===== config.mk =====
export PLATFORM = asap7
export DESIGN_NAME = id_ex_stage
export DESIGN_NICKNAME = d
export VERILOG_FILES = /design/src/rtl/id_ex_stage.sv
export SDC_FILE = /design/constraint.sdc
export NUM_CORES = 1
export LEC_CHECK = 0
export ABC_AREA = 1
export BUFFER_PORTS_ARGS = -buffer_cell BUFx3_ASAP7_75t_R
export CORE_MARGIN = 1
export CORE_UTILIZATION = 35
export CORNER = WC
export DETAILED_ROUTE_END_ITERATION = 8
export PLACE_DENSITY = 0.58
export SETUP_SLACK_MARGIN = 5.0
export SLEW_MARGIN = 40
export SYNTH_ARGS = -nofsm -noshare
export SYNTH_HDL_FRONTEND = slang
export SYNTH_SLANG_ARGS = --single-unit
export TNS_END_PERCENT = 30

===== constraint.sdc =====
# times in ps, capacitances in fF
create_clock -name CLK -period 420 [get_ports CLK]
set_input_delay 21 -clock CLK [delete_from_list [all_inputs] [get_ports CLK]]
set_output_delay 21 -clock CLK [all_outputs]
set_load 5 [all_outputs]

===== src/rtl/id_ex_stage.sv =====
// ID/EX pipeline register with operand forwarding and load-use detection.
// Captures the decoded instruction and presents forwarded ALU operands to
// EX with no added latency. Also flags load-use hazards and inserts bubbles.
// Optional feature: define ID_EX_PERF_EN to build the saturating bubble
// counter. Without it, BUBBLE_COUNT is tied to zero and no counter exists.
module id_ex_stage (
    input  logic        CLK,
    input  logic        RESETN,
    input  logic        STALL,
    input  logic        FLUSH,
    input  logic        ID_VALID,
    input  logic [31:0] ID_PC,
    input  logic [31:0] ID_RS1_DATA,
    input  logic [31:0] ID_RS2_DATA,
    input  logic [31:0] ID_IMM,
    input  logic [4:0]  ID_RS1_ADDR,
    input  logic [4:0]  ID_RS2_ADDR,
    input  logic [4:0]  ID_RD_ADDR,
    input  logic [4:0]  ID_ALU_SELECT,
    input  logic [1:0]  ID_OP_SEL,
    input  logic [2:0]  ID_CTRL,
    input  logic        MEM_FWD_EN,
    input  logic [4:0]  MEM_FWD_RD,
    input  logic [31:0] MEM_FWD_DATA,
    output logic        EX_VALID,
    output logic [31:0] EX_PC,
    output logic [31:0] ALU_DATA1,
    output logic [31:0] ALU_DATA2,
    output logic [4:0]  ALU_SELECT,
    output logic [31:0] EX_STORE_DATA,
    output logic [4:0]  EX_RD_ADDR,
    output logic [2:0]  EX_CTRL,
    output logic        LOAD_USE_HAZARD,
    output logic [15:0] BUBBLE_COUNT
);

    // EX slot contents
    logic        ex_valid;
    logic [31:0] ex_pc;
    logic [31:0] ex_rs1_data;
    logic [31:0] ex_rs2_data;
    logic [31:0] ex_imm;
    logic [4:0]  ex_rs1_addr;
    logic [4:0]  ex_rs2_addr;
    logic [4:0]  ex_rd_addr;
    logic [4:0]  ex_alu_sel;
    logic [1:0]  ex_op_sel;
    logic [2:0]  ex_ctrl;

    logic        fwd_hit_rs1;
    logic        fwd_hit_rs2;
    logic [31:0] fwd_rs1;
    logic [31:0] fwd_rs2;
    logic        bubble_insert;

    // MEM-stage forwarding onto the registered source operands; x0 never forwards
    always_comb begin
        fwd_hit_rs1 = MEM_FWD_EN && (MEM_FWD_RD != 5'd0) && (MEM_FWD_RD == ex_rs1_addr);
        fwd_hit_rs2 = MEM_FWD_EN && (MEM_FWD_RD != 5'd0) && (MEM_FWD_RD == ex_rs2_addr);
        fwd_rs1     = fwd_hit_rs1 ? MEM_FWD_DATA : ex_rs1_data;
        fwd_rs2     = fwd_hit_rs2 ? MEM_FWD_DATA : ex_rs2_data;
    end

    // Load in EX whose result is needed by the instruction in decode
    always_comb begin
        LOAD_USE_HAZARD = ex_valid && ex_ctrl[1] && (ex_rd_addr != 5'd0) && ID_VALID &&
                          ((ex_rd_addr == ID_RS1_ADDR) || (ex_rd_addr == ID_RS2_ADDR));
        bubble_insert   = !FLUSH && !STALL && LOAD_USE_HAZARD;
    end

    // Pipeline register: flush > stall > load-use bubble > capture
    always_ff @(posedge CLK or negedge RESETN) begin
        if (!RESETN) begin
            ex_valid    <= 1'b0;
            ex_pc       <= '0;
            ex_rs1_data <= '0;
            ex_rs2_data <= '0;
            ex_imm      <= '0;
            ex_rs1_addr <= '0;
            ex_rs2_addr <= '0;
            ex_rd_addr  <= '0;
            ex_alu_sel  <= '0;
            ex_op_sel   <= '0;
            ex_ctrl     <= '0;
        end else if (FLUSH) begin
            ex_valid <= 1'b0;
            ex_ctrl  <= '0;
        end else if (STALL) begin
            // Latch forwarded data so it survives the producer leaving MEM
            if (fwd_hit_rs1) begin
                ex_rs1_data <= MEM_FWD_DATA;
            end
            if (fwd_hit_rs2) begin
                ex_rs2_data <= MEM_FWD_DATA;
            end
        end else if (LOAD_USE_HAZARD) begin
            ex_valid <= 1'b0;
            ex_ctrl  <= '0;
        end else begin
            ex_valid    <= ID_VALID;
            ex_pc       <= ID_PC;
            ex_rs1_data <= ID_RS1_DATA;
            ex_rs2_data <= ID_RS2_DATA;
            ex_imm      <= ID_IMM;
            ex_rs1_addr <= ID_RS1_ADDR;
            ex_rs2_addr <= ID_RS2_ADDR;
            ex_rd_addr  <= ID_RD_ADDR;
            ex_alu_sel  <= ID_ALU_SELECT;
            ex_op_sel   <= ID_OP_SEL;
            ex_ctrl     <= ID_VALID ? ID_CTRL : 3'b000;
        end
    end

    // Operand selection and output gating for the EX stage
    always_comb begin
        EX_VALID      = ex_valid;
        EX_PC         = ex_pc;
        ALU_DATA1     = ex_op_sel[1] ? ex_pc  : fwd_rs1;
        ALU_DATA2     = ex_op_sel[0] ? ex_imm : fwd_rs2;
        EX_STORE_DATA = fwd_rs2;
        ALU_SELECT    = ex_valid ? ex_alu_sel : 5'b00000;
        EX_RD_ADDR    = ex_rd_addr;
        EX_CTRL       = ex_ctrl;
    end

`ifdef ID_EX_PERF_EN
    logic [15:0] bubble_cnt;

    // Saturating count of load-use bubbles actually inserted
    always_ff @(posedge CLK or negedge RESETN) begin
        if (!RESETN) begin
            bubble_cnt <= '0;
        end else if (bubble_insert && (bubble_cnt != 16'hFFFF)) begin
            bubble_cnt <= bubble_cnt + 16'd1;
        end
    end

    assign BUBBLE_COUNT = bubble_cnt;
`else
    logic unused_bubble;

    // Counter not built; keep the insert term referenced
    always_comb begin
        unused_bubble = bubble_insert;
    end

    assign BUBBLE_COUNT = '0;
`endif

endmodule


# After elaboration in Yosys (flattened, before gate mapping)
# Index checks and enable logic that the tools add are counted.
[classes]
eq_ne = 6
reduce_logical = 12
muxes = 16
bitwise_logic = 3
[ops]
columns = ["op", "count"]
rows = [
  ["$mux W32", 8],
  ["$eq A5 B5 Y1", 4],
  ["$mux W3", 4],
  ["$reduce_bool A5 Y1", 2],
  ["$logic_and A1 B1 Y1", 7],
  ["$mux W5", 1],
  ["$mux W1", 3],
  ["$not A1 Y1", 3],
  ["$reduce_and A3 Y1", 1],
  ["$ne A2 B1 Y1 const B", 1],
  ["$ne A2 B2 Y1 const B", 1],
  ["$reduce_and A2 Y1", 1],
  ["$logic_or A1 B1 Y1", 1],
]
[word_totals]
elab_cells = 48
output_inout_bits = 159
ff_bits = 154

# Logic depth before layout (Yosys ltp)
# Gate-level depths: netlist of the first run.
[logic_depth]
depth_word = 7
ltp_mapped = 11
ltp_nobuf = 8

# Worst setup path after synthesis of the first run
# Ideal clock, no wire load.
[synth_path]
kind = "reg-to-reg"
startpoint = "register ex_valid (netlist: EX_VALID)"
endpoint = "register ex_pc[29] (netlist: EX_PC[29])"
path_slack_ps = -54.5
arrival_ps = 436.5
stages_incl_launch_ff = 12
period_less_slack_ps = 474.5
cell_sequence = "DFFASRHQNx1 BUFx4f INVx5 AND3x1 INVx1 AOI21x1 OAI21x1 NAND2x2 BUFx6f BUFx12f OAI21x1 OAI21x1"
[synth_via]
elab_chain_cells = 6
[synth_rtl]
columns = ["item", "line", "source"]
rows = [
  ["start, declared", "38", "logic ex_valid;"],
  ["start signal, assigned", "74", "ex_valid <= 1'b0;"],
  ["start signal, assigned", "86", "ex_valid <= 1'b0;"],
  ["start signal, assigned", "97", "ex_valid <= 1'b0;"],
  ["$logic_and A1 B1 Y1 (4 in a row)", "66", "LOAD_USE_HAZARD = ex_valid && ex_ctrl[1] && (ex_rd_addr != 5'd0) && ID_VALID &&"],
  ["$not A1 Y1 (no line)", "--", ""],
  ["$reduce_and A3 Y1 (no line)", "--", ""],
  ["end signal, assigned", "75", "ex_pc <= '0;"],
  ["end signal, assigned", "101", "ex_pc <= ID_PC;"],
  ["end, declared", "39", "logic [31:0] ex_pc;"],
]
# No other way between the ends.
# A chain may end at the register's enable or synchronous reset.

# Worst setup path after layout of the first run
[layout_path]
startpoint = "register ex_rs2_addr[1]"
endpoint = "output port ALU_DATA2[28]"
[layout_via]
elab_chain_cells = 4
[layout_rtl]
columns = ["item", "line", "source"]
rows = [
  ["start, declared", "44", "logic [4:0] ex_rs2_addr;"],
  ["start signal, assigned", "80", "ex_rs2_addr <= '0;"],
  ["start signal, assigned", "106", "ex_rs2_addr <= ID_RS2_ADDR;"],
  ["$eq A5 B5 Y1", "59", "fwd_hit_rs2 = MEM_FWD_EN && (MEM_FWD_RD != 5'd0) && (MEM_FWD_RD == ex_rs2_addr);"],
  ["$logic_and A1 B1 Y1", "59", ""],
  ["$mux W32", "--", ""],
  ["$mux W32", "119", "ALU_DATA2 = ex_op_sel[0] ? ex_imm : fwd_rs2;"],
  ["end, declared", "28", "output logic [31:0] ALU_DATA2,"],
]
# No other way between the ends.

==> impl_summary.log, run 1 <==
[metrics] max incr delay on CP: 92 ps
[metrics] Min-Delay Startpoint: ID_OP_SEL[0]
[metrics] family of cells with the greatest summed delay on the critical path: buffers and inverters
[metrics] cell area after layout: between 200 and 300 um2
[metrics] total routing resource utilization after global routing: a little under an eighth
[metrics] floorplan die area: ~600 um2
[metrics] Netlist cell types: 27
[metrics] average instance area after synthesis: 0.1246 um2
[metrics] Yosys reg bits: 154
[metrics] synthesis warning total: 1
[metrics] M3 usage in global routing: ~23%
[metrics] leakage power summed over all cells: ~3.1 uW
[metrics] remaining max-slew budget at the tightest pin: between 40% and 50%
[metrics] pins over their slew limit: 0
[metrics] kind of capture point of the worst setup path: output pin
[metrics] core outline area: 496.2 um2
[metrics] required time of the critical path: 399 ps
[metrics] status: finished with violations
[metrics] data arrival time of the critical path: ~560 ps
[metrics] M4 Track Usage GR: 3.723%
[metrics] number of routed nets with antenna violations: 0
[metrics] horizontal extent of the die: ~24 um
[metrics] detailed-routing iteration count for the pre-antenna-repair pass: 4
[metrics] area growth from synthesis to layout: 60.91%
[metrics] min-delay worst type: input port to register
[metrics] critical path class: register to output pin
[metrics] cell depth of the worst flop-to-flop path: 12
[metrics] final setup violating endpoints: 250
[metrics] ratio of routed vias to standard cells: between 6 and 7
[metrics] worst vdd ir: 2.647 mV
[metrics] post-layout worst setup margin: -156.5 ps
[metrics] endpoint of the most critical register-to-register path: ex_rs1_data[16]
[metrics] routed length per placed instance: ~2.1 um
[metrics] Inst Count DP: approximately 2200
[metrics] fraction of M2 tracks used by global routing: 26.52%
[metrics] main flop type after synthesis: DFFASRHQNx1_ASAP7_75t_R
[metrics] Buffers & Inverters on Critical Path: 4
[metrics] slew at the pin closest to its max-slew limit: approximately 160 ps
[metrics] end point of the most critical hold path: ex_op_sel[0]
[metrics] most heavily used metal layer in global routing: M2
[metrics] initial core utilization: a little over a third
[metrics] clock-pin transition on the worst setup and hold timing paths: between 15 and 20 ps
[metrics] clock insertion delay at the later pin of the skew report: 120 ps
[metrics] critical-path cell with the highest stage delay: DFFASRHQNx1_ASAP7_75t_R
[metrics] 1st-iter DRT viols: approximately 130
[metrics] gp weighted congestion: 0.5958
[metrics] placement-stage cell area: between 200 and 250 um2
[metrics] Max Freq: approximately 1.7 GHz
[metrics] crit path cell chain: XNOR2x2, NOR2x1, AND3x1, BUFx6f, INVx8, BUFx6f, OAI21x1, NAND2x1, AOI21x1, BUFx3
[metrics] most common cell type on the critical path: BUFx6f_ASAP7_75t_R
[metrics] global route total overflow: 0
[metrics] reg2reg setup slack: -63 ps
[metrics] cell count after synthesis: around 1400
[metrics] maximum number of pins on one net before global-route repair: between 60 and 70
[metrics] final period utilization: 137.3%
[metrics] number of top-level pins: ~360
[metrics] failing checks: negative setup slack
[metrics] number of H-tree branching levels: 4
[metrics] maximum root-to-sink buffer count: 2
[metrics] number of nets at the end of the flow: between 2000 and 3000
[metrics] instance count along the most critical hold path: 6
[metrics] DRC violations left: 0
[metrics] y dimension of the die: 24.48 um
[metrics] via total after detailed routing: around 17000
[metrics] vias in the first global route: between 15000 and 20000
[metrics] final total power: 1519 uW
[metrics] unrepaired setup endpoints after global routing: yes
[metrics] Clock Root Buffer: BUFx8_ASAP7_75t_R
[metrics] antenna cells: 0
[metrics] Mapped Area: 176.8 um2
[metrics] Setup Skew: 10.88 ps
[metrics] clock buffer count from CTS: 17
[metrics] P per Cell Area: ~5300 nW/um2
[metrics] post-route non-filler standard cell count: roughly 2800
[metrics] sequential cell area fraction in the yosys report: between 30% and 40%
[metrics] most frequent cells in the layout: BUFx2_ASAP7_75t_R (688), BUFx3_ASAP7_75t_R (366), OAI21x1_ASAP7_75t_R (316)
[metrics] half-perimeter wire length of the detailed placement result: 4216 um
[metrics] global-route wire length before repair: around 8400 um
[metrics] clock tree from TritonCTS: built
[metrics] CTS Sinks: 154
[metrics] RR Startpoint: ex_rs1_addr[0]
[metrics] final-report hold violation count: 0
[metrics] critical-path maximum fanout: 7
[metrics] number of max-cap violations: 0
[metrics] commonest non-fill, non-tap cell in the layout: BUFx2_ASAP7_75t_R
[metrics] share of async-settable or async-resettable flops after synthesis: between 90% and 100%
[metrics] number of buffers added on ports: roughly 340
[metrics] total negative setup slack: -20473 ps
[metrics] fin crit period: ~580 ps
[metrics] Detailed Route WL: around 5800 um
[metrics] row count: just over 80
[metrics] ratio of cells with drive above 1 in the final layout: a little under half
[metrics] Setup crit start kind: register
-- metal layers --
layer	vias up	wire length, um
M7	-	0
M6	0	0
M5	0	224
M4	219	592
M3	1084	2764
M2	9380	2184
M1	6630	-
-- cell families after synthesis --
family	count (synthesis)	synth area share, %
xor gates and xnor gates	25	2.268
and+or+nand+nor	307	18.19
AOI/OAI and AO/OA	501	33.04
DFF	154	33.02
buffers and inverters	430	13.43
other	2	0.04948
-- state kept, by name (all words and copies together), names as in the netlist --
name,flops
ex_rs1_addr,5
ex_rs2_addr,5
ex_imm,32
ex_rs2_data,32
EX_CTRL,3
ex_op_sel,2
EX_VALID,1
ex_alu_sel,5
EX_PC,32
ex_rs1_data,32
EX_RD_ADDR,5
-- per-stage QoR --
step	setup slack, ps	util, %	hold WS, ps
after detailed placement	-45.35	46.20	28.41
after global placement	-44.70	45.89	50.26
after global routing	-170.9	57.34	-0.02444
final	-156.5	57.34	2.475
after CTS	-153.7	54.99	-18.31
after floorplan	-52.60	-	-7.248
-- cells in the mapped netlist (all sizes together) (9+ instances only) --
| cell type | count | area [um2] |
|---|---|---|
| OR2 | 11 | 0.9623 |
| NOR2 | 80 | 6.998 |
| OAI21 | 316 | 36.86 |
| XOR2 | 9 | 1.443 |
| NAND2 | 137 | 12.10 |
| BUF | 116 | 9.944 |
| XNOR2 | 16 | 2.566 |
| NAND3 | 70 | 11.23 |
| DFFASRHQN | 154 | 58.38 |
| AOI21 | 184 | 21.46 |
| INV | 314 | 13.81 |
-- repair_timing --
action,4_1_cts,5_1_grt
endpoints found under the setup margin,250,251
pin swaps,63,75
endpoints found under the hold margin,308,100
gates cloned,0,2
gates resized for setup,52,38
hold buffers,444,98
setup buffers,21,27
-- how the worst max path moves through the flow --
stage                         startpoint              end  slack [ps]  depth (start not counted)
final                     ex_rs2_addr[1]    ALU_DATA2[28]        -156                         10
after global routing      ex_rs1_addr[0]    ALU_DATA1[13]        -171                         10
after CTS                 ex_rs2_addr[0]    ALU_DATA2[29]        -154                          9
after detailed placement   EX_RD_ADDR[3]   ex_rs2_data[6]         -45                         10
after global placement     EX_RD_ADDR[2]  ex_rs2_data[21]         -45                         10
after floorplan                 EX_VALID        EX_PC[29]         -53                         11
-- worst register-to-register path: cells and delay by family, from the launching register on --
| family | cells | stage delay, ps |
|---|---|---|
| compound gates | 3 | 65 |
| xor+xnor | 1 | 60 |
| buf+inv | 6 | 171 |
| flops | 1 | 90 |
| simple gates | 2 | 59 |
-- final cells by class --
class / instances / area, um2
fillers: 2543 / 211.7
clock buffers: 25 / 6.751
inverters: 314 / 14.11
well taps: 164 / 4.782
clock inverters: 7 / 0.5978
flip-flops and latches: 154 / 58.38
multi-input cells: 833 / 97.25
repair buffers: 1123 / 95.19
tie cells: 170 / 7.436
-- where the power goes --
group          internal [uW]  total, uW  switching (uW)
Sequential               329        357            27.6
Combinational            314        731             414
Clock                    273        431             158
No activity file was read; power rests on OpenSTA's default activity.
==> run 2: changes to the inputs <==
CORE_MARGIN = 3   (was 1)
==> impl_summary.log, run 2 (synthesized netlist as in run 1, its figures left out) <==
[metrics] area taken by multi-input logic gates: between 100 and 150 um2
[metrics] Buffers & Inverters on Critical Path: 4
[metrics] Setup crit start kind: register
[metrics] most frequent cells in the layout: BUFx2_ASAP7_75t_R (697), BUFx3_ASAP7_75t_R (353), OAI21x1_ASAP7_75t_R (316)
[metrics] P per Cell Area: ~5200 nW/um2
[metrics] critical path class: register to output pin
[metrics] core outline area: just under 500 um2
[metrics] hold slack final: 2.144 ps
[metrics] routed length per placed instance: roughly 2.4 um
[metrics] pins over their slew limit: 0
[metrics] number of routed nets with antenna violations: 0
[metrics] number of nets at the end of the flow: around 2800
[metrics] min-delay worst type: input port to register
[metrics] maximum number of pins on one net before global-route repair: about 60
[metrics] Detailed Route WL: 6710 um
[metrics] detailed-routing iteration count for the pre-antenna-repair pass: 4
[metrics] number of H-tree branching levels: 4
[metrics] clock tree from TritonCTS: built
[metrics] placement-stage cell area: about 230 um2
[metrics] worst vdd ir: approximately 2.7 mV
[metrics] Min-Delay Startpoint: ID_IMM[3]
[metrics] number of inserted filler cells in the final layout: ~2500
[metrics] required time of the critical path: 399 ps
[metrics] commonest non-fill, non-tap cell in the layout: BUFx2_ASAP7_75t_R
[metrics] reg2reg setup slack: -77 ps
[metrics] global-route wire length before repair: around 9400 um
[metrics] final period utilization: 137.3%
[metrics] number of max-cap violations: 0
[metrics] Setup Skew: between 9 and 10 ps
[metrics] endpoint of the most critical register-to-register path: ex_rs1_data[7]
[metrics] remaining max-slew budget at the tightest pin: a little under half
[metrics] clock-pin transition on the worst setup and hold timing paths: ~20 ps
[metrics] slew at the pin closest to its max-slew limit: approximately 170 ps
[metrics] area growth from synthesis to layout: 66.59%
[metrics] design internal power: just over 900 uW
[metrics] number of top-level pins: 355
[metrics] data arrival time of the critical path: between 500 and 600 ps
[metrics] fin crit period: 576.8 ps
[metrics] CTS Sinks: 154
[metrics] total M4 wirelength after detailed routing: just under 900 um
[metrics] post-layout worst setup margin: -156.8 ps
[metrics] family of cells with the greatest summed delay on the critical path: buffers and inverters
[metrics] final-report hold violation count: 0
[metrics] kind of capture point of the worst setup path: output pin
[metrics] ratio of cells with drive above 1 in the final layout: approximately half
[metrics] global route total overflow: 0
[metrics] switching share of power: 40.53%
[metrics] part of the total power dissipated in the clock network: a little over a quarter
[metrics] 1st-iter DRT viols: 233
[metrics] Reg area: ~60 um2
[metrics] via total after detailed routing: 17562
[metrics] status: finished with violations
[metrics] crit path cell chain: XNOR2x2, NOR2x1, AND3x1, BUFx6f, INVx8, BUFx12f, OAI21x1, NAND2x2, AOI21x1, BUFx3
[metrics] end point of the most critical hold path: ex_imm[3]
[metrics] Max Freq: ~1.7 GHz
[metrics] critical-path maximum fanout: 7
[metrics] cell area after layout: between 200 and 300 um2
[metrics] y dimension of the die: between 20 and 30 um
[metrics] row count: 82
[metrics] Clock Root Buffer: BUFx8_ASAP7_75t_R
[metrics] ratio of routed vias to standard cells: a little over 6
[metrics] leakage power summed over all cells: 3.288 uW
[metrics] vias in the first global route: 15969
[metrics] Post-Route Utilization: around three fifths
[metrics] number of buffers added on ports: ~340
[metrics] Reg power frac: around a quarter
[metrics] gp weighted congestion: between 0.5 and 0.6
[metrics] failing checks: negative setup slack
[metrics] max incr delay on CP: between 90 and 100 ps
[metrics] horizontal extent of the die: ~28 um
[metrics] final setup violating endpoints: approximately 250
[metrics] routed length on M3: ~3100 um
[metrics] critical-path cell with the highest stage delay: DFFASRHQNx1_ASAP7_75t_R
[metrics] cell depth of the worst flop-to-flop path: 12
[metrics] maximum root-to-sink buffer count: 2
[metrics] floorplan die area: around 810 um2
[metrics] detailed-routing wirelength on M2: ~2300 um
[metrics] initial core utilization: between 30 and 40%
[metrics] clock buffer count from CTS: 17
[metrics] RR Startpoint: ex_rs1_addr[0]
[metrics] clock insertion delay at the later pin of the skew report: approximately 120 ps
[metrics] half-perimeter wire length of the detailed placement result: 4974 um
[metrics] net switching component of the power: slightly above 600 uW
[metrics] instance count along the most critical hold path: 6
[metrics] total routing resource utilization after global routing: about a tenth
[metrics] unrepaired setup endpoints after global routing: yes
[metrics] combinational share of power: between 50% and 60%
[metrics] antenna cells: 0
[metrics] DRC violations left: 0
==> run 2: cell types whose count changed in the layout (fill, tap and decap cells not counted), moves of 7 or more <==
| cell | delta |
|---|---|
| NAND3x1_ASAP7_75t_R | -33 |
| NAND3x2_ASAP7_75t_R | +33 |
| BUFx6f_ASAP7_75t_R | +24 |
| NAND2x1_ASAP7_75t_R | -15 |
| NAND2x2_ASAP7_75t_R | +15 |
| BUFx3_ASAP7_75t_R | -13 |
| BUFx2_ASAP7_75t_R | +9 |
| BUFx12f_ASAP7_75t_R | +8 |
| INVx1_ASAP7_75t_R | -7 |
| INVx2_ASAP7_75t_R | +7 |
==> run 2: tightest hold or removal path, cell delays in order <==
cell                 delay (ps)
BUFx2_ASAP7_75t_R            23
BUFx3_ASAP7_75t_R            24
BUFx2_ASAP7_75t_R            27
INVx1_ASAP7_75t_R            10
BUFx2_ASAP7_75t_R            25
OAI21x1_ASAP7_75t_R          12
==> run 2: worst max path at each step <==
stage                         startpoint         endpoint  slack, ps  cells after the start
final                     ex_rs1_addr[0]     ALU_DATA1[6]       -157                     10
after global routing      ex_rs1_addr[0]     ALU_DATA1[3]       -176                     10
after CTS                 ex_rs1_addr[3]     ALU_DATA1[8]       -160                     10
after detailed placement   EX_RD_ADDR[2]   ex_rs2_data[3]        -45                     10
after global placement     EX_RD_ADDR[2]  ex_rs1_data[24]        -42                     10
after floorplan                 EX_VALID        EX_PC[29]        -53                     11
==> run 2: per-stage QoR <==
stage	setup TNS (ps)	worst slack, ps	total power, uW	cells
floorplan	-8258	-52.60	789.6	1587
global placement	-7599	-42.42	986.2	2155
detailed placement	-8182	-44.87	992.8	2161
CTS	-18940	-159.9	1491	2679
global route	-23333	-176.3	1582	2820
finish	-18939	-156.8	1527	2820
==> run 2: routing by layer <==
layer	up-vias	share of wire [%]	track usage, %
M7	-	0	0
M2	9532	34	19.76
M1	6660	-	-
M6	0	0	0
M5	0	6.3	4.106
M3	1121	47	18.17
M4	249	13	5.028
==> run 2: cell type report <==
type	count	area share [%]
clock inverter	10	0.2673
inverter	314	4.826
tap	164	1.624
tie	170	2.525
timing repair buffer	1153	34.07
clock buffer	22	2.049
sequential	154	19.82
multi-input combinational	833	34.82
==> run 2: power groups by stage <==
stage	clock, uW	combinational, uW	sequential (uW)
floorplan	0	431	359
global placement	0	625	361
detailed placement	0	631	362
CTS	412	722	357
global route	424	799	360
finish	406	764	357
==> run 2: timing repair <==
item,4_1_cts,5_1_grt
endpoints found under the hold margin,214,94
hold buffers,447,97
pin swaps,74,78
setup endpoints to repair,248,251
cloned,5,5
setup buffers,34,34
==> run 3: changes to the inputs <==
PLACE_DENSITY = 0.56   (was 0.58)
clock period = 560 ps   (was 420 ps; I/O delays follow)
==> impl_summary.log, run 3 (synthesized netlist as in run 1, its figures left out) <==
[metrics] maximum number of pins on one net before global-route repair: 65
[metrics] critical-path maximum fanout: 16
[metrics] instance count along the most critical hold path: 5
[metrics] clock-pin transition on the worst setup and hold timing paths: ~20 ps
[metrics] Setup Skew: between 8 and 9 ps
[metrics] worst setup timing slack at the placement stage: between 50 and 60 ps
[metrics] routed length per placed instance: between 2 and 2.5 um
[metrics] row count: a little over 80
[metrics] data arrival time of the critical path: around 540 ps
[metrics] reg2reg setup slack: 11 ps
[metrics] final total power: 1118 uW
[metrics] failing checks: negative setup slack
[metrics] final setup violating endpoints: 19
[metrics] cell area after layout: ~270 um2
[metrics] most heavily used metal layer in global routing: M2
[metrics] M4 Track Usage GR: roughly 5.4%
[metrics] clock insertion delay at the later pin of the skew report: 118 ps
[metrics] floorplan die area: ~810 um2
[metrics] DRC violations left: 0
[metrics] number of inserted filler cells in the final layout: between 2000 and 3000
[metrics] M3 usage in global routing: 17.48%
[metrics] half-perimeter wire length of the detailed placement result: roughly 4700 um
[metrics] max incr delay on CP: approximately 91 ps
[metrics] area growth from synthesis to layout: 55.42%
[metrics] Detailed Route WL: between 6000 and 7000 um
[metrics] number of H-tree branching levels: 4
[metrics] total routing resource utilization after global routing: roughly a tenth
[metrics] endpoint of the worst setup timing path: ALU_DATA2[31]
[metrics] clock tree from TritonCTS: built
[metrics] number of top-level pins: 355
[metrics] core outline area: a little under 500 um2
[metrics] antenna cells: 0
[metrics] RR Startpoint: EX_RD_ADDR[0]
[metrics] commonest non-fill, non-tap cell in the layout: BUFx2_ASAP7_75t_R
[metrics] pins over their slew limit: 0
[metrics] fin crit period: approximately 570 ps
[metrics] remaining max-slew budget at the tightest pin: 34.47%
[metrics] leakage power summed over all cells: 2.946 uW
[metrics] crit path cell chain: XNOR2x2, NOR2x1, AND3x4, BUFx10, NAND3x1, NAND2x1, AOI21x1, BUFx3
[metrics] kind of capture point of the worst setup path: output pin
[metrics] number of routed nets with antenna violations: 0
[metrics] P per Cell Area: 4068 nW/um2
[metrics] Setup crit start kind: register
[metrics] initial core utilization: 35.64%
[metrics] status: finished with violations
[metrics] Max Freq: 1.767 GHz
[metrics] ratio of routed vias to standard cells: around 6.3
[metrics] critical-path cell with the highest stage delay: DFFASRHQNx1_ASAP7_75t_R
[metrics] detailed-routing iteration count for the pre-antenna-repair pass: 4
[metrics] number of buffers added on ports: ~340
[metrics] post-layout worst setup margin: -6.020 ps
[metrics] maximum root-to-sink buffer count: 2
[metrics] clock buffer count from CTS: 17
[metrics] ratio of cells with drive above 1 in the final layout: around 45%
[metrics] y dimension of the die: 28.48 um
[metrics] 1st-iter DRT viols: around 270
[metrics] global route total overflow: 0
[metrics] CTS Sinks: 154
[metrics] number of nets at the end of the flow: roughly 2700
[metrics] origin of the worst setup path: ex_rs2_addr[0]
[metrics] number of max-cap violations: 0
[metrics] via total after detailed routing: approximately 17000
[metrics] endpoint of the most critical register-to-register path: ex_imm[28]
[metrics] min-delay worst type: input port to register
[metrics] most frequent cells in the layout: BUFx2_ASAP7_75t_R (586), BUFx3_ASAP7_75t_R (351), OAI21x1_ASAP7_75t_R (316)
[metrics] fraction of M2 tracks used by global routing: 19.26%
[metrics] Inst Count DP: 2030
[metrics] Clock Root Buffer: BUFx8_ASAP7_75t_R
[metrics] required time of the critical path: approximately 530 ps
[metrics] slew at the pin closest to its max-slew limit: between 200 and 250 ps
[metrics] cell depth of the worst flop-to-flop path: 11
[metrics] unrepaired setup endpoints after global routing: yes
[metrics] critical path class: register to output pin
[metrics] post-route non-filler standard cell count: ~2700
[metrics] global-route wire length before repair: ~9200 um
[metrics] placement-stage cell area: roughly 220 um2
[metrics] final period utilization: 101.1%
[metrics] worst vdd ir: 2.406 mV
[metrics] final-report hold violation count: 0
[metrics] Post-Route Utilization: between 50% and 60%
[metrics] horizontal extent of the die: 28.48 um
[metrics] gp weighted congestion: ~0.57
[metrics] vias in the first global route: 15018
-- run 3: cell count changes in the layout (fill, tap and decap cells not counted), sizes merged --
cell | previous run | this run
BUF | 1175 | 1019
INV | 324 | 323
-- run 3: worst min path at each step --
| stage | from | endpoint | slack [ps] |
|---|---|---|---|
| global route | MEM_FWD_DATA[21] | ex_rs1_data[21] | 0.5 |
| finish | MEM_FWD_DATA[21] | ex_rs1_data[21] | 6 |
| CTS | ID_RS2_DATA[1] | ex_rs2_data[1] | -64 |
| floorplan | RESETN | EX_CTRL[0] | -0.2 |
| global placement | ID_IMM[29] | ex_imm[29] | 57 |
| detailed placement | ID_PC[10] | EX_PC[10] | 58 |
-- run 3: final cells by class --
cell class | instances | area (um2) | area share [%]
sequential | 154 | 58.38 | 21.24
multi-input combinational | 833 | 98.18 | 35.73
tie | 170 | 7.436 | 2.706
tap | 164 | 4.782 | 1.740
inverter | 314 | 14.03 | 5.104
clock buffer | 23 | 6.211 | 2.260
clock inverter | 9 | 0.7436 | 0.2706
timing repair buffer | 996 | 85.05 | 30.95
-- run 3: power by group --
part	switching [uW]	total (uW)	internal, uW
Combinational	309	540	228
Sequential	21.2	269	247
Clock	120	310	190
-- run 3: metrics by stage --
step                      setup TNS (ps)  hold slack (ps)
after floorplan                        0          -0.2478
final                             -50.52            5.880
after global routing               -1682           0.5389
after CTS                         -413.0           -63.91
after global placement                 0            57.25
after detailed placement               0            57.76
-- run 3: repair_timing --
item / CTS / global route
gates cloned: 2 / 2
endpoints found under the hold margin: 217 / 50
setup endpoints to repair: 96 / 126
pin swaps: 29 / 29
setup buffers: 15 / 29
hold buffers: 417 / 127
-- run 3: critical path, delay by kind of cell (launching register included) --
family                    cells  cell delay, ps
AOI/OAI and AO/OA             1              20
xor gates and xnor gates      1              62
buffers and inverters         2              95
DFF                           1              91
and+or+nand+nor               4             141
-- run 3: layer usage --
| metal | wire length (um) | vias to the layer above |
|---|---|---|
| M2 | 2257 | 9179 |
| M7 | 0 | - |
| M1 | - | 6365 |
| M6 | 3 | 0 |
| M5 | 426 | 4 |
| M3 | 2935 | 1018 |
| M4 | 815 | 251 |
